<file path="src/rtl/demux1x4_router.sv">
// 1:4 valid/ready demultiplexer with a one-entry output register per channel.
// Optional per-channel transfer counters are built when DEMUX_STATS_EN is defined.
module demux1x4_router #(
    parameter int DW = 8
) (
    input  logic            clk,
    input  logic            rst,
    input  logic            in_valid,
    output logic            in_ready,
    input  logic [DW-1:0]   in_data,
    input  logic [1:0]      in_sel,
    output logic [3:0]      out_valid,
    input  logic [3:0]      out_ready,
    output logic [4*DW-1:0] out_data,
    output logic [31:0]     stat_cnt
);

    logic [3:0]    full_r;
    logic [DW-1:0] data_r [4];
    logic [3:0]    accept_s;
    logic [3:0]    pop_s;
    logic          in_ready_s;

    // A channel can take a word when empty or when its current word leaves this edge.
    assign in_ready_s = !rst && (!full_r[in_sel] || out_ready[in_sel]);
    assign in_ready   = in_ready_s;
    assign pop_s      = full_r & out_ready;
    assign out_valid  = full_r;

    // Decode which channel, if any, accepts the input word this cycle.
    always_comb begin
        accept_s = 4'b0000;
        if (in_valid && in_ready_s) begin
            case (in_sel)
                2'd0:    accept_s = 4'b0001;
                2'd1:    accept_s = 4'b0010;
                2'd2:    accept_s = 4'b0100;
                2'd3:    accept_s = 4'b1000;
                default: accept_s = 4'b0000;
            endcase
        end else begin
            accept_s = 4'b0000;
        end
    end

    // Per-channel holding register; an accept on the pop edge refills without a bubble.
    always_ff @(posedge clk) begin
        if (rst) begin
            full_r <= 4'b0000;
            for (int k = 0; k < 4; k++) begin
                data_r[k] <= '0;
            end
        end else begin
            for (int k = 0; k < 4; k++) begin
                if (accept_s[k]) begin
                    full_r[k] <= 1'b1;
                    data_r[k] <= in_data;
                end else if (pop_s[k]) begin
                    full_r[k] <= 1'b0;
                end else begin
                    full_r[k] <= full_r[k];
                end
            end
        end
    end

    genvar g;
    generate
        for (g = 0; g < 4; g++) begin : g_out
            assign out_data[g*DW +: DW] = data_r[g];
        end
    endgenerate

`ifdef DEMUX_STATS_EN
    logic [7:0] cnt_r [4];

    // Free-running 8-bit pop counters; wrap silently at 255.
    always_ff @(posedge clk) begin
        if (rst) begin
            for (int k = 0; k < 4; k++) begin
                cnt_r[k] <= 8'd0;
            end
        end else begin
            for (int k = 0; k < 4; k++) begin
                if (pop_s[k]) begin
                    cnt_r[k] <= cnt_r[k] + 8'd1;
                end else begin
                    cnt_r[k] <= cnt_r[k];
                end
            end
        end
    end

    assign stat_cnt = {cnt_r[3], cnt_r[2], cnt_r[1], cnt_r[0]};
`else
    assign stat_cnt = 32'h0000_0000;
`endif

endmodule

</file>
<file path="config.mk">
export PLATFORM = ihp-sg13g2
export DESIGN_NAME = demux1x4_router
export DESIGN_NICKNAME = d
export VERILOG_FILES = /design/src/rtl/demux1x4_router.sv
export SDC_FILE = /design/constraint.sdc
export NUM_CORES = 1
export LEC_CHECK = 0
export ABC_AREA = 0
export BUFFER_PORTS_ARGS = -buffer_cell sg13g2_buf_2
export CORE_MARGIN = 22
export CORE_UTILIZATION = 48
export CTS_CLUSTER_SIZE = 7
export DETAILED_ROUTE_END_ITERATION = 12
export PLACE_DENSITY = 0.81
export SLEW_MARGIN = 20
export SYNTH_ARGS = -nofsm -noshare
export SYNTH_HDL_FRONTEND = slang
export SYNTH_SLANG_ARGS = --single-unit
</file>
<file path="constraint.sdc">
create_clock -name clk -period 1.1 [get_ports clk]
set_input_delay 0.11 -clock clk [delete_from_list [all_inputs] [get_ports clk]]
set_output_delay 0.11 -clock clk [all_outputs]
set_load 0.02 [all_outputs]
</file>
<file path="ihp-sg13g2_excerpts/config.mk">
# From ihp-sg13g2/config.mk (excerpt)
# A value set with ?= is a default, which the design's own settings replace.
export DONT_USE_CELLS += \
sg13g2_lgcp_1 \
sg13g2_sighold \
sg13g2_slgcp_1 \
sg13g2_dfrbp_2
export MIN_ROUTING_LAYER    ?= Metal2
export MAX_ROUTING_LAYER    ?= Metal5
</file>
<file path="ihp-sg13g2_excerpts/tech.lef">
# From ihp-sg13g2/lef/sg13g2_tech.lef (excerpt)
LAYER Metal2
  TYPE ROUTING ;
  DIRECTION VERTICAL ;
  PITCH 0.48 ;
  WIDTH 0.20 ;
END Metal2
LAYER Metal3
  TYPE ROUTING ;
  DIRECTION HORIZONTAL ;
  PITCH 0.42 ;
  WIDTH 0.20 ;
END Metal3
LAYER Metal4
  TYPE ROUTING ;
  DIRECTION VERTICAL ;
  PITCH 0.48 ;
  WIDTH 0.20 ;
END Metal4
LAYER Metal5
  TYPE ROUTING ;
  DIRECTION HORIZONTAL ;
  PITCH 0.42 ;
  WIDTH 0.20 ;
END Metal5
# From ihp-sg13g2/lef/sg13g2_stdcell.lef (excerpt)
SITE CoreSite
  CLASS CORE ;
  SIZE 0.48 BY 3.78 ;
END CoreSite
</file>
<file path="ihp-sg13g2_excerpts/setRC.tcl">
# From ihp-sg13g2/setRC.tcl (excerpt)
# Resistance in kohm and capacitance in pF, per um of wire. Final timing uses extracted values instead.
set_layer_rc -layer Metal2 -resistance 2.53519E-03 -capacitance 1.69121E-04
set_layer_rc -layer Metal3 -resistance 1.54329E-03 -capacitance 1.82832E-04
set_layer_rc -layer Metal4 -resistance 6.31424E-04 -capacitance 1.66454E-04
set_layer_rc -layer Metal5 -resistance 6.84051E-04 -capacitance 8.57431E-05
set_wire_rc -signal -resistance 2.07259E-03 -capacitance 1.73072E-04
set_wire_rc -clock -resistance 2.48603E-03 -capacitance 1.44812E-04
</file>
<file path="ihp-sg13g2_excerpts/cells.lib">
/* An excerpt, not the whole library; the values are those that the flow read. It holds, for a
   selection of cell families, the type with the most instances after synthesis of run 1. It also
   covers part of the worst setup path after synthesis of run 1. Delay tables are given for some
   arcs of that path, cut to the rows and columns near its slews and loads. Where several tables fit
   an arc's edges, the slowest sets its delay; tables that set no delay on this path are left out.
   Everything else is left out. */
/* ihp-sg13g2/lib/sg13g2_stdcell_typ_1p20V_25C.lib */
library (sg13g2_stdcell_typ_1p20V_25C) {
  delay_model : table_lookup;
  capacitive_load_unit (1,pf);
  leakage_power_unit : "1pW";
  time_unit : "1ns";
  voltage_unit : "1V";
  nom_temperature : 25;
  nom_voltage : 1.2;
  operating_conditions (sg13g2_stdcell_typ_1p20V_25C) {
    process : 1;
    temperature : 25;
    voltage : 1.2;
  }
  lu_table_template (TIMING_DELAY_7x7ds1) {
    variable_1 : input_net_transition;
    variable_2 : total_output_net_capacitance;
  }
  cell (sg13g2_buf_1) {
    area : 7.2576;
    cell_leakage_power : 110.317;
    pin (X) {
      direction : "output";
      function : "A";
    }
    pin (A) {
      direction : "input";
      capacitance : 0.00226339;
    }
  }
  cell (sg13g2_buf_4) {
    area : 14.5152;
    pin (X) {
      direction : "output";
      function : "A";
      timing () {
        related_pin : "A";
        timing_sense : positive_unate;
        timing_type : combinational;
        cell_rise (TIMING_DELAY_7x7ds1) {
          index_1 ("0.0186, 0.0966, 0.174");
          index_2 ("0.001, 0.0936, 0.156");
          values ( \
            "0.0708627, 0.146472, 0.190494", \
            "0.112562, 0.189354, 0.233147", \
            "0.142069, 0.221334, 0.264958" \
          );
        }
      }
    }
    pin (A) {
      direction : "input";
      capacitance : 0.00370215;
    }
  }
  cell (sg13g2_dfrbpq_1) {
    area : 48.9888;
    cell_leakage_power : 510.516;
    pin (Q) {
      direction : "output";
      function : "IQ";
      timing () {
        related_pin : "CLK";
        timing_sense : non_unate;
        timing_type : rising_edge;
        cell_rise (TIMING_DELAY_7x7ds1) {
          index_1 ("0.0186, 0.0966");
          index_2 ("0.001, 0.0234, 0.039");
          values ( \
            "0.156312, 0.221556, 0.264872", \
            "0.193883, 0.259702, 0.303134" \
          );
        }
      }
    }
    pin (CLK) {
      direction : "input";
      capacitance : 0.00276968;
    }
    pin (D) {
      direction : "input";
      capacitance : 0.00141962;
    }
    pin (RESET_B) {
      direction : "input";
      capacitance : 0.00508666;
    }
    ff (IQ,IQN) {
      clear : "RESET_B'";
      clocked_on : "CLK";
      next_state : "D";
    }
  }
  cell (sg13g2_mux2_1) {
    area : 18.144;
    cell_leakage_power : 246.339;
    pin (X) {
      direction : "output";
      function : "(!S*A0)+(S*A1)";
      timing () {
        related_pin : "S";
        timing_sense : negative_unate;
        timing_type : combinational;
        when : "(A0 * !A1)";
        cell_fall (TIMING_DELAY_7x7ds1) {
          index_1 ("0.0186, 0.0966, 0.174");
          index_2 ("0.001, 0.0234");
          values ( \
            "0.138607, 0.204684", \
            "0.171992, 0.237997", \
            "0.193266, 0.259153" \
          );
        }
      }
    }
    pin (A0) {
      direction : "input";
      capacitance : 0.00278055;
    }
    pin (A1) {
      direction : "input";
      capacitance : 0.00288461;
    }
    pin (S) {
      direction : "input";
      capacitance : 0.00505031;
    }
  }
  cell (sg13g2_nand3b_1) {
    area : 12.7008;
    pin (Y) {
      direction : "output";
      function : "!(!A_N*B*C)";
      timing () {
        related_pin : "A_N";
        timing_sense : positive_unate;
        timing_type : combinational;
        cell_rise (TIMING_DELAY_7x7ds1) {
          index_1 ("0.0186, 0.0966");
          index_2 ("0.001, 0.0234");
          values ( \
            "0.0549079, 0.1195", \
            "0.088347, 0.153572" \
          );
        }
      }
    }
    pin (A_N) {
      direction : "input";
      capacitance : 0.00222256;
    }
    pin (B) {
      direction : "input";
      capacitance : 0.00297309;
    }
    pin (C) {
      direction : "input";
      capacitance : 0.00298984;
    }
  }
  cell (sg13g2_nor2b_1) {
    area : 9.072;
    cell_leakage_power : 130.258;
    pin (Y) {
      direction : "output";
      function : "!(A+!B_N)";
      timing () {
        related_pin : "B_N";
        timing_sense : positive_unate;
        timing_type : combinational;
        cell_rise (TIMING_DELAY_7x7ds1) {
          index_1 ("0.0966, 0.174");
          index_2 ("0.001, 0.0234");
          values ( \
            "0.105429, 0.236985", \
            "0.126989, 0.258726" \
          );
        }
      }
    }
    pin (A) {
      direction : "input";
      capacitance : 0.00292348;
    }
    pin (B_N) {
      direction : "input";
      capacitance : 0.00226593;
    }
  }
}
</file>
# After elaboration in Yosys (flattened, before gate mapping)
# Memories as Yosys holds them, arrays and structs flattened.
# Cells that the tools add are included.
# classes
n_eq_ne	3
bitwise	5
n_mux	32
n_reduce_logical	10
magnitude_cmp	1
# op_table
op	count
$mux 8	4
$mux 1	24
$pmux 4 s4	1
$reduce_bool 2->1	4
$and 4x4->4	1
$bmux 1 s2	2
$eq 2x2->1 const B	2
$mux 4	1
$or 1x1->1	4
$lt 2x3->1 const B	1
$eq 2x1->1 const B	1
$logic_and 1x1->1	2
$logic_not 1->1	2
$logic_not 2->1	1
$logic_or 1x1->1	1
# word_totals
word_cells	56
mem_bits_rw	32
regBits	4
mem_count	1
in_bits	17
# mem_list
memory	depth	width	read_ports	rd_ports_with_merged_regs	wr	line	rtl
data_r	4	8	4	0	4	19	logic [DW-1:0] data_r [4];

# Logic depth before layout (Yosys ltp)
# Gate-level depths: netlist of run 1.
# logic_depth
word_depth	11
mapped_depth	4
ltp_nobuf	3

# Least setup slack after synthesis of run 1
# No wires, ideal clock.
# synth_timing
kind	flip-flop to flip-flop
startpoint	reg full_r[0] (netlist: out_valid[0])
endpoint	mem data_r[0][0]
setup_ns	0.122
n_path_buf	1
stages_incl_launch_ff	5
required_ns	0.978
path_slack_ns	0.256
period_less_slack_ns	0.844
arrival_time_ns	0.722
path_cell_list	dfrbpq_1 -> nor2b_1 -> nand3b_1 -> buf_4 -> mux2_1
# synth_rtl
item	line	rtl
from (decl)	18	logic [3:0] full_r;
from (signal, indexed assignment)	61	full_r[k] <= full_r[k];
to (decl)	19	

# Worst setup path after layout of run 1
# layout_timing
startpoint	reg full_r[2] (netlist: out_valid[2])
endpoint	out in_ready
# layout_between
elab_chain_cells	5
# layout_lines
item	line	rtl
$bmux 1 s2	25	assign in_ready_s = !rst && (!full_r[in_sel] || out_ready[in_sel]);
$mux 1 (implied by the code)	25	
$logic_not 1->1	25	
$logic_or 1x1->1	25	
$logic_and 1x1->1	25	
to (decl)	9	output logic in_ready,
# Every way passes these cells. The select of a mux whose other input is x is not followed.

# Use of the excerpt's cells after synthesis of run 1
# synth_cell_usage
cell_type	count	total_area_um2
dfrbpq_1	36	1763.6
nor2b_1	35	317.5
buf_1	35	254.0
mux2_1	32	580.6
buf_4	3	43.5
nand3b_1	3	38.1
other types (14)	22	225.0
all cells	166	3222.4

# Cell delays on the worst setup path before layout of run 1
# No wires, ideal clock.
# synth_path_start
kind	flip-flop to flip-flop
launch_clock_arrival_ns	0.0000
# synth_arcs
cell_type	arc	edge_in_out	in_slew_ns	fanout	load_cap_pF	cell_delay_ns	t_out_ns
dfrbpq_1	CLK->Q	rise->rise	0.0000	2	0.0223	0.2092	0.2092
nor2b_1	B_N->Y	rise->rise	0.0989	3	0.0083	0.1489	0.3581
nand3b_1	A_N->Y	rise->rise	0.0869	1	0.0039	0.0925	0.4506
buf_4	A->X	rise->rise	0.0395	8	0.0408	0.1147	0.5653
mux2_1	S->X	rise->fall	0.0575	1	0.0014	0.1565	0.7218
# synth_path_end
arrival_time_ns	0.7218
required_ns	0.9782
path_slack_ns	0.2564

==> results.txt, run 1 <==
----------------------------------------------------
[Placed design]
  Total of buffers placed on input and output ports ... 53
  Post-detailed-placement half-perimeter wirelength ... roughly 5.5 mm
  RD Place Congestion ... 0.4985

[Detailed routing]
  Final Routed Wirelength ... approximately 6.6 mm
  DRT Pass-1 Iters ... 4
  Detail-routed net length per standard cell ... 24.68 um
  DRC errors left ... 0
  Via/cell ratio ... 4.335
  Total via count after detailed routing ... 1,166
  Antenna Nets Post-Route ... 0
  Violation count after the first detailed-routing iteration ... 43

[Floorplan]
  Die ar. ... 15,860 um2
  Num ports ... 86
  Number of placement rows ... 21
  Tap cell count ... 0
  Starting density of the core ... 0.4975
  Die W ... 125.9 um
  Height of the die ... 125.9 um
  Floorplan Core Area ... approximately 6500 um2

[Cells and area]
  Most common library cell in the layout ignoring fill and taps ... buf_2
  Growth of design area from synthesis to finish ... 26.86%
  Number of antenna cells inserted ... 0
  Filler Cell Count ... 331
  Final #Nets ... 284
  Commonest cells after routing, fill and taps aside ... buf_2, dfrbpq_1, tiehi, nor2b_1
  Fin util ... 0.6311
  Fraction of layout cells with a size suffix above 1 ... 0.2454

[Clock network]
  Number of clock buffers inserted by TritonCTS ... 9
  Worst-case clock buffer depth ... 2
  Cell at the root of the clock tree ... buf_4
  Clock latency reported for the late side of the worst-skew pair ... 0.22 ns
  Deepest level of the CTS H-tree ... 3
  Post-CTS Hold Buffers ... 0
  TritonCTS clock tree ... done
  Post-cts repair resize count ... 0
  # Post-CTS Setup Buffers ... 0
  Clock sink count ... 36
  Clock slew seen by the registers of the worst setup and hold paths ... 0.04 ns

[Logic synthesis]
  Register bit count reported by yosys ... 36
  Top area cells in the synthesized netlist ... dfrbpq_1, mux2_1, nor2b_1
  Yosys cell types ... 20
  Sequential element share of the synthesized area ... 0.5473
  Cell type with the highest aggregate area in the netlist ... dfrbpq_1
  Avg Inst Size Synth ... 19.41 um2
  Mapped Area ... 3222 um2
  Total of warnings raised by yosys ... 1
  Count of mapped cells out of synthesis ... around 170
  Area fraction of the dominant cell type after synthesis ... 0.5473

[Global route]
  Aggregate global routing overflow ... 0
  Total track usage ... 0.06052
  Initial antenna violation count ... 0
  First-pass GRT wire length ... 9.842 mm
  Number of global-route vias before repair ... 1,300
  Maximum number of pins on one net before global-route repair ... 9

[Power]
  Max IR drop VDD ... 10.26 mV
  Static Leakage ... roughly 170 nW
  Net switching component of the power ... 477.1 uW
  Portion of total power attributed to sequential cells ... 0.679
  Power Total ... 2.709 mW
  Power density over cell area ... 662.6 nW/um2
  Combinational share of power ... 0.093
  Clock network power share ... 0.228
  P_int ... 2.231 mW
  Switching Share ... 0.1761

[Setup path]
  Type of destination of the critical path ... primary output
  Setup crit start kind ... flip-flop
  Arrival time at the worst endpoint ... 0.85 ns
  Number of cells on the worst reg-to-reg path ... 4
  Required arrival time at the worst endpoint ... between 0.9 and 1 ns
  Critical Path Fanout Max ... 3
  Crit Path Class ... flip-flop to primary output

[STA]
  Minimum clock period after layout ... 0.9649 ns
  Pin slew with the least headroom to its limit ... 0.2205 ns
  Relative slew slack ... 0.9121
  Pins over their fanout limit ... 0
  Max-slew violation count ... 0
  RSZ-0062 raised after global routing ... false
  Portion of the clock cycle consumed by the worst path in the final layout ... 0.8772
  Setup TNS after final layout ... 0 ns
  Final clock skew ... approximately 0.0048 ns
  Top achievable clock speed ... approximately 1.0 GHz
  Final setup violation count ... 0
  Total count of hold-check failures in the final report ... 0

[Flow run]
  Maximum Capacitance Violations ... 0

[Min path]
  Number of cells on the worst hold path ... 2
  Min-Delay Path Class ... primary input to flip-flop

[Run status]
  Status ... finished, final reports clean

----------------------------------------------------
-- flip-flops by register name, indices dropped and copies added, names as in the netlist --
register,count
data_r,32
out_valid,4
-- logic make-up (layout without fill, tap and decap cells) --
| logic type | count (synthesis) | after routing | share of synthesized area |
|---|---|---|---|
| mux | 32 | 32 | 0.1802 |
| flops | 36 | 36 | 0.5473 |
| compound gates | 7 | 7 | 0.02252 |
| other cells | 2 | 68 | 0.004505 |
| simple gates | 49 | 49 | 0.1430 |
| buf+inv | 40 | 77 | 0.1025 |
-- synth_stat cells --
library cell / number
and4_1: 1
nor2b_1: 35
nand3b_1: 3
dfrbpq_1: 36
buf_8: 1
nor2b_2: 2
buf_1: 35
nand2_1: 1
a21o_1: 1
a21oi_1: 4
nor2_1: 3
buf_2: 1
a221oi_1: 1
nand2b_1: 2
tiehi: 1
tielo: 1
mux2_1: 32
o21ai_1: 1
nand3_1: 2
buf_4: 3
-- final cells by class --
class                      count  area, um2  share of cell area
multi-input combinational     88       1114              0.2725
tie                           68      493.5              0.1207
timing repair buffer          64      564.3              0.1380
clock buffer                   9      130.6             0.03196
sequential                    36       1764              0.4314
clock inverter                 4      21.77            0.005326
-- power by group through the flow --
stage	clock network (mW)	registers, mW	logic [mW]
floorplan	0	1.88	0.160
global placement	0	1.86	0.243
detailed placement	0	1.86	0.246
CTS	0.637	1.84	0.246
global route	0.690	1.84	0.276
finish	0.618	1.84	0.252
-- layer usage --
layer   up-vias  share of wire  routed length, um  GRT usage
Metal5        -              0                  0          0
Metal4        0         0.0024                 16          0
Metal3        7           0.39               2615    0.08534
Metal2      482           0.60               4008     0.1673
Metal1      677              -                  -          -
-- metrics by stage --
step	setup WS [ns]	instance area (um2)	std cells	hold slack, ns
after CTS	0.1314	4088	269	0.06758
after floorplan	0.2564	3701	232	0.2204
after detailed placement	0.1099	3935	256	0.3096
after global placement	0.1275	3935	256	0.2942
after global routing	0.06451	4088	269	0.07317
final	0.1351	4088	269	0.07727
-- final timing paths --
path                                    from            to  slack (ns)
worst max-delay path            out_valid[2]      in_ready        0.14
worst min-delay path                     rst  out_valid[0]        0.08
worst max register to register  out_valid[0]  data_r[0][1]        0.19
worst min register to register  out_valid[3]  out_valid[3]        0.34
-- worst max-delay path, cell delays in order, from the launching register on --
cell      delay [ns]
dfrbpq_1        0.19
nor2b_1         0.14
a21o_1          0.14
a221oi_1        0.04
buf_2           0.12
Power figures use the tool's default switching activity.
==> run 2, diff against run 1 <==
--- a/config.mk
+++ b/config.mk
@@ -12,6 +12,7 @@
 export CTS_CLUSTER_SIZE = 7
 export DETAILED_ROUTE_END_ITERATION = 12
 export PLACE_DENSITY = 0.81
+export SETUP_SLACK_MARGIN = 0.15
 export SLEW_MARGIN = 20
 export SYNTH_ARGS = -nofsm -noshare
 export SYNTH_HDL_FRONTEND = slang
==> run 2 against run 1 <==
Effect of this change:
- core utilization increased by 0.95 points
- worst setup slack got worse by 0.027 ns
- wire length increased by 2.4%
- clock skew about the same
- worst hold slack improved by 0.0051 ns
- critical path type unchanged
- final area increased by 1.5%
- via count increased by 4.6%
- sequential share of layout area decreased by 0.64 points
- final cell count increased by 2.6%
- count of clock-buffer cells in the layout unchanged
==> results.txt, run 2 (synthesis results as in run 1) <==
----------------------------------------------------
[Clock network]
  Post-CTS Hold Buffers ... 0 (unchanged)
  Number of clock buffers inserted by TritonCTS ... 9 (unchanged)
  Clock slew seen by the registers of the worst setup and hold paths ... 0.04 ns (about the same)
  Deepest level of the CTS H-tree ... 3 (unchanged)
  Worst-case clock buffer depth ... 2 (unchanged)
  Clock latency reported for the late side of the worst-skew pair ... 0.22 ns (about the same)
  Cell at the root of the clock tree ... buf_4
  Clock sink count ... 36 (unchanged)
  TritonCTS clock tree ... done

[Power]
  Power density over cell area ... 654.5 nW/um2 (-1.2%)
  Static Leakage ... 167.9 nW (-1.7%)
  Max IR drop VDD ... 10.24 mV (-0.24%)
  Power Total ... 2.716 mW (+0.27%)

[Setup path]
  Required arrival time at the worst endpoint ... 0.99 ns (about the same)
  Type of destination of the critical path ... primary output
  Worst setup slack for register-to-register paths ... 0.17 ns (-0.02 ns)
  Crit Path Class ... flip-flop to primary output
  Arrival time at the worst endpoint ... 0.88 ns (+0.03 ns)
  Critical Path Fanout Max ... 2 (-1)
  Number of cells on the worst reg-to-reg path ... 5 (+1)
  Setup crit start kind ... flip-flop

[Cells and area]
  Filler-free cell count of the finished design ... 276 (+2.6%)
  Most common library cell in the layout ignoring fill and taps ... buf_2
  Fraction of layout cells with a size suffix above 1 ... 0.2464 (+0.001024)
  Growth of design area from synthesis to finish ... 28.77%
  Number of antenna cells inserted ... 0 (unchanged)
  Commonest cells after routing, fill and taps aside ... buf_2, dfrbpq_1, tiehi, nor2b_1
  Final non-filler cell area ... 4150 um2 (+1.5%)
  Register with the most flip-flops ... data_r
  Final #Nets ... 291 (+2.5%)
  Largest register FFs ... 32 (unchanged)

[Detailed routing]
  Detail-routed net length per standard cell ... 24.64 um (-0.17%)
  Final Routed Wirelength ... 6.801 mm (+2.4%)
  Via/cell ratio ... 4.420 (+2.0%)
  Violation count after the first detailed-routing iteration ... 41 (-4.7%)
  Total via count after detailed routing ... 1,220 (+4.6%)
  DRT Pass-1 Iters ... 4 (unchanged)
  DRC errors left ... 0 (unchanged)
  Antenna Nets Post-Route ... 0 (unchanged)

[Floorplan]
  Number of placement rows ... 21 (unchanged)
  Die W ... 125.9 um (unchanged)
  Floorplan Core Area ... 6477 um2 (unchanged)
  Tap cell count ... 0 (unchanged)
  Die ar. ... 15,860 um2 (unchanged)
  Height of the die ... 125.9 um (unchanged)
  Num ports ... 86 (unchanged)
  Starting density of the core ... 0.4975 (unchanged)

[Global route]
  Initial antenna violation count ... 0 (unchanged)
  Number of global-route vias before repair ... 1,305 (+0.38%)
  Aggregate global routing overflow ... 0 (unchanged)
  Total track usage ... 0.06045 (-0.00006438)
  Maximum number of pins on one net before global-route repair ... 9 (unchanged)
  First-pass GRT wire length ... 9.835 mm (about the same)

[Flow run]
  Maximum Capacitance Violations ... 0 (unchanged)

[STA]
  Pins over their fanout limit ... 0 (unchanged)
  Total count of hold-check failures in the final report ... 0 (unchanged)
  Setup TNS after final layout ... 0 ns (unchanged)
  Relative slew slack ... 0.9107 (-0.001345)
  Portion of the clock cycle consumed by the worst path in the final layout ... 0.9020 (+0.02478)
  Final setup violation count ... 0 (unchanged)
  Pin slew with the least headroom to its limit ... 0.2239 ns (+0.003372 ns)
  Minimum clock period after layout ... 0.9922 ns (+0.02726 ns)
  RSZ-0062 raised after global routing ... true
  Max-slew violation count ... 0 (unchanged)
  Final clock skew ... 0.004300 ns (-0.0004545 ns)
  Top achievable clock speed ... 1.008 GHz (-2.7%)
  Post-Route Hold Slack ... 0.08233 ns (+0.005057 ns)

[Placed design]
  Post-placement cell count ... 256 (unchanged)
  RD Place Congestion ... 0.4985 (unchanged)
  Total of buffers placed on input and output ports ... 53 (unchanged)
  Post-detailed-placement half-perimeter wirelength ... 5.479 mm (unchanged)
  Post-DP Area ... 3935 um2 (unchanged)

[Min path]
  Min-Delay Path Class ... primary input to flip-flop
  Number of cells on the worst hold path ... 2 (unchanged)

[Run status]
  Status ... finished, final reports clean

----------------------------------------------------
==> run 2: cell types whose count changed in the layout (fill, tap and decap cells not counted), sizes merged <==
cell	previous run	this run
buf	73	80
==> run 2: timing repair <==
item	in CTS	in global routing
setup buffers	1	6
pin swaps	0	1
endpoints found under the setup margin	1	12
resized for setup	1	2
==> run 2: path summary, 6_finish.rpt <==
| check | to | start |
|---|---|---|
| setup / recovery | out_valid[2] | out_valid[2] |
| hold / removal | out_valid[0] | rst |
| setup reg to reg | data_r[2][7] | out_valid[2] |
| hold reg to reg | out_valid[3] | out_valid[3] |
==> run 2: metal layers <==
metal	wire [um]	vias to the layer above	track usage
Metal2	4074	514	0.1670
Metal4	65	0	0
Metal5	0	-	0
Metal1	-	691	-
Metal3	2661	15	0.08534
==> run 2: critical path, cell delays in order (launching register included) <==
cell	delay (ns)
dfrbpq_1	0.18
buf_1	0.07
buf_1	0.08
buf_1	0.07
buf_1	0.07
buf_1	0.08
buf_2	0.10
==> run 2: through the flow <==
stage | setup slack [ns] | util
floorplan | 0.2564 | -
global placement | 0.1275 | 0.6076
detailed placement | 0.1099 | 0.6076
CTS | 0.1515 | 0.6328
global route | 0.06272 | 0.6406
finish | 0.1078 | 0.6406
==> run 2: power by group <==
| group | total, mW | switching (mW) | internal [mW] |
|---|---|---|---|
| clock network | 0.619 | 0.309 | 0.310 |
| logic | 0.258 | 0.159 | 0.0990 |
| registers | 1.84 | 0.0130 | 1.83 |
| total | 2.72 | 0.481 | 2.23 |
==> run 2: final cells by class <==
| cell class | count | area (um2) |
|---|---|---|
| clock buffers | 9 | 130.6 |
| clock inverters | 4 | 21.77 |
| fillers | 325 | 2328 |
| multi-input cells | 88 | 1118 |
| flip-flops and latches | 36 | 1764 |
| tie cells | 68 | 493.5 |
| repair buffers | 71 | 622.3 |
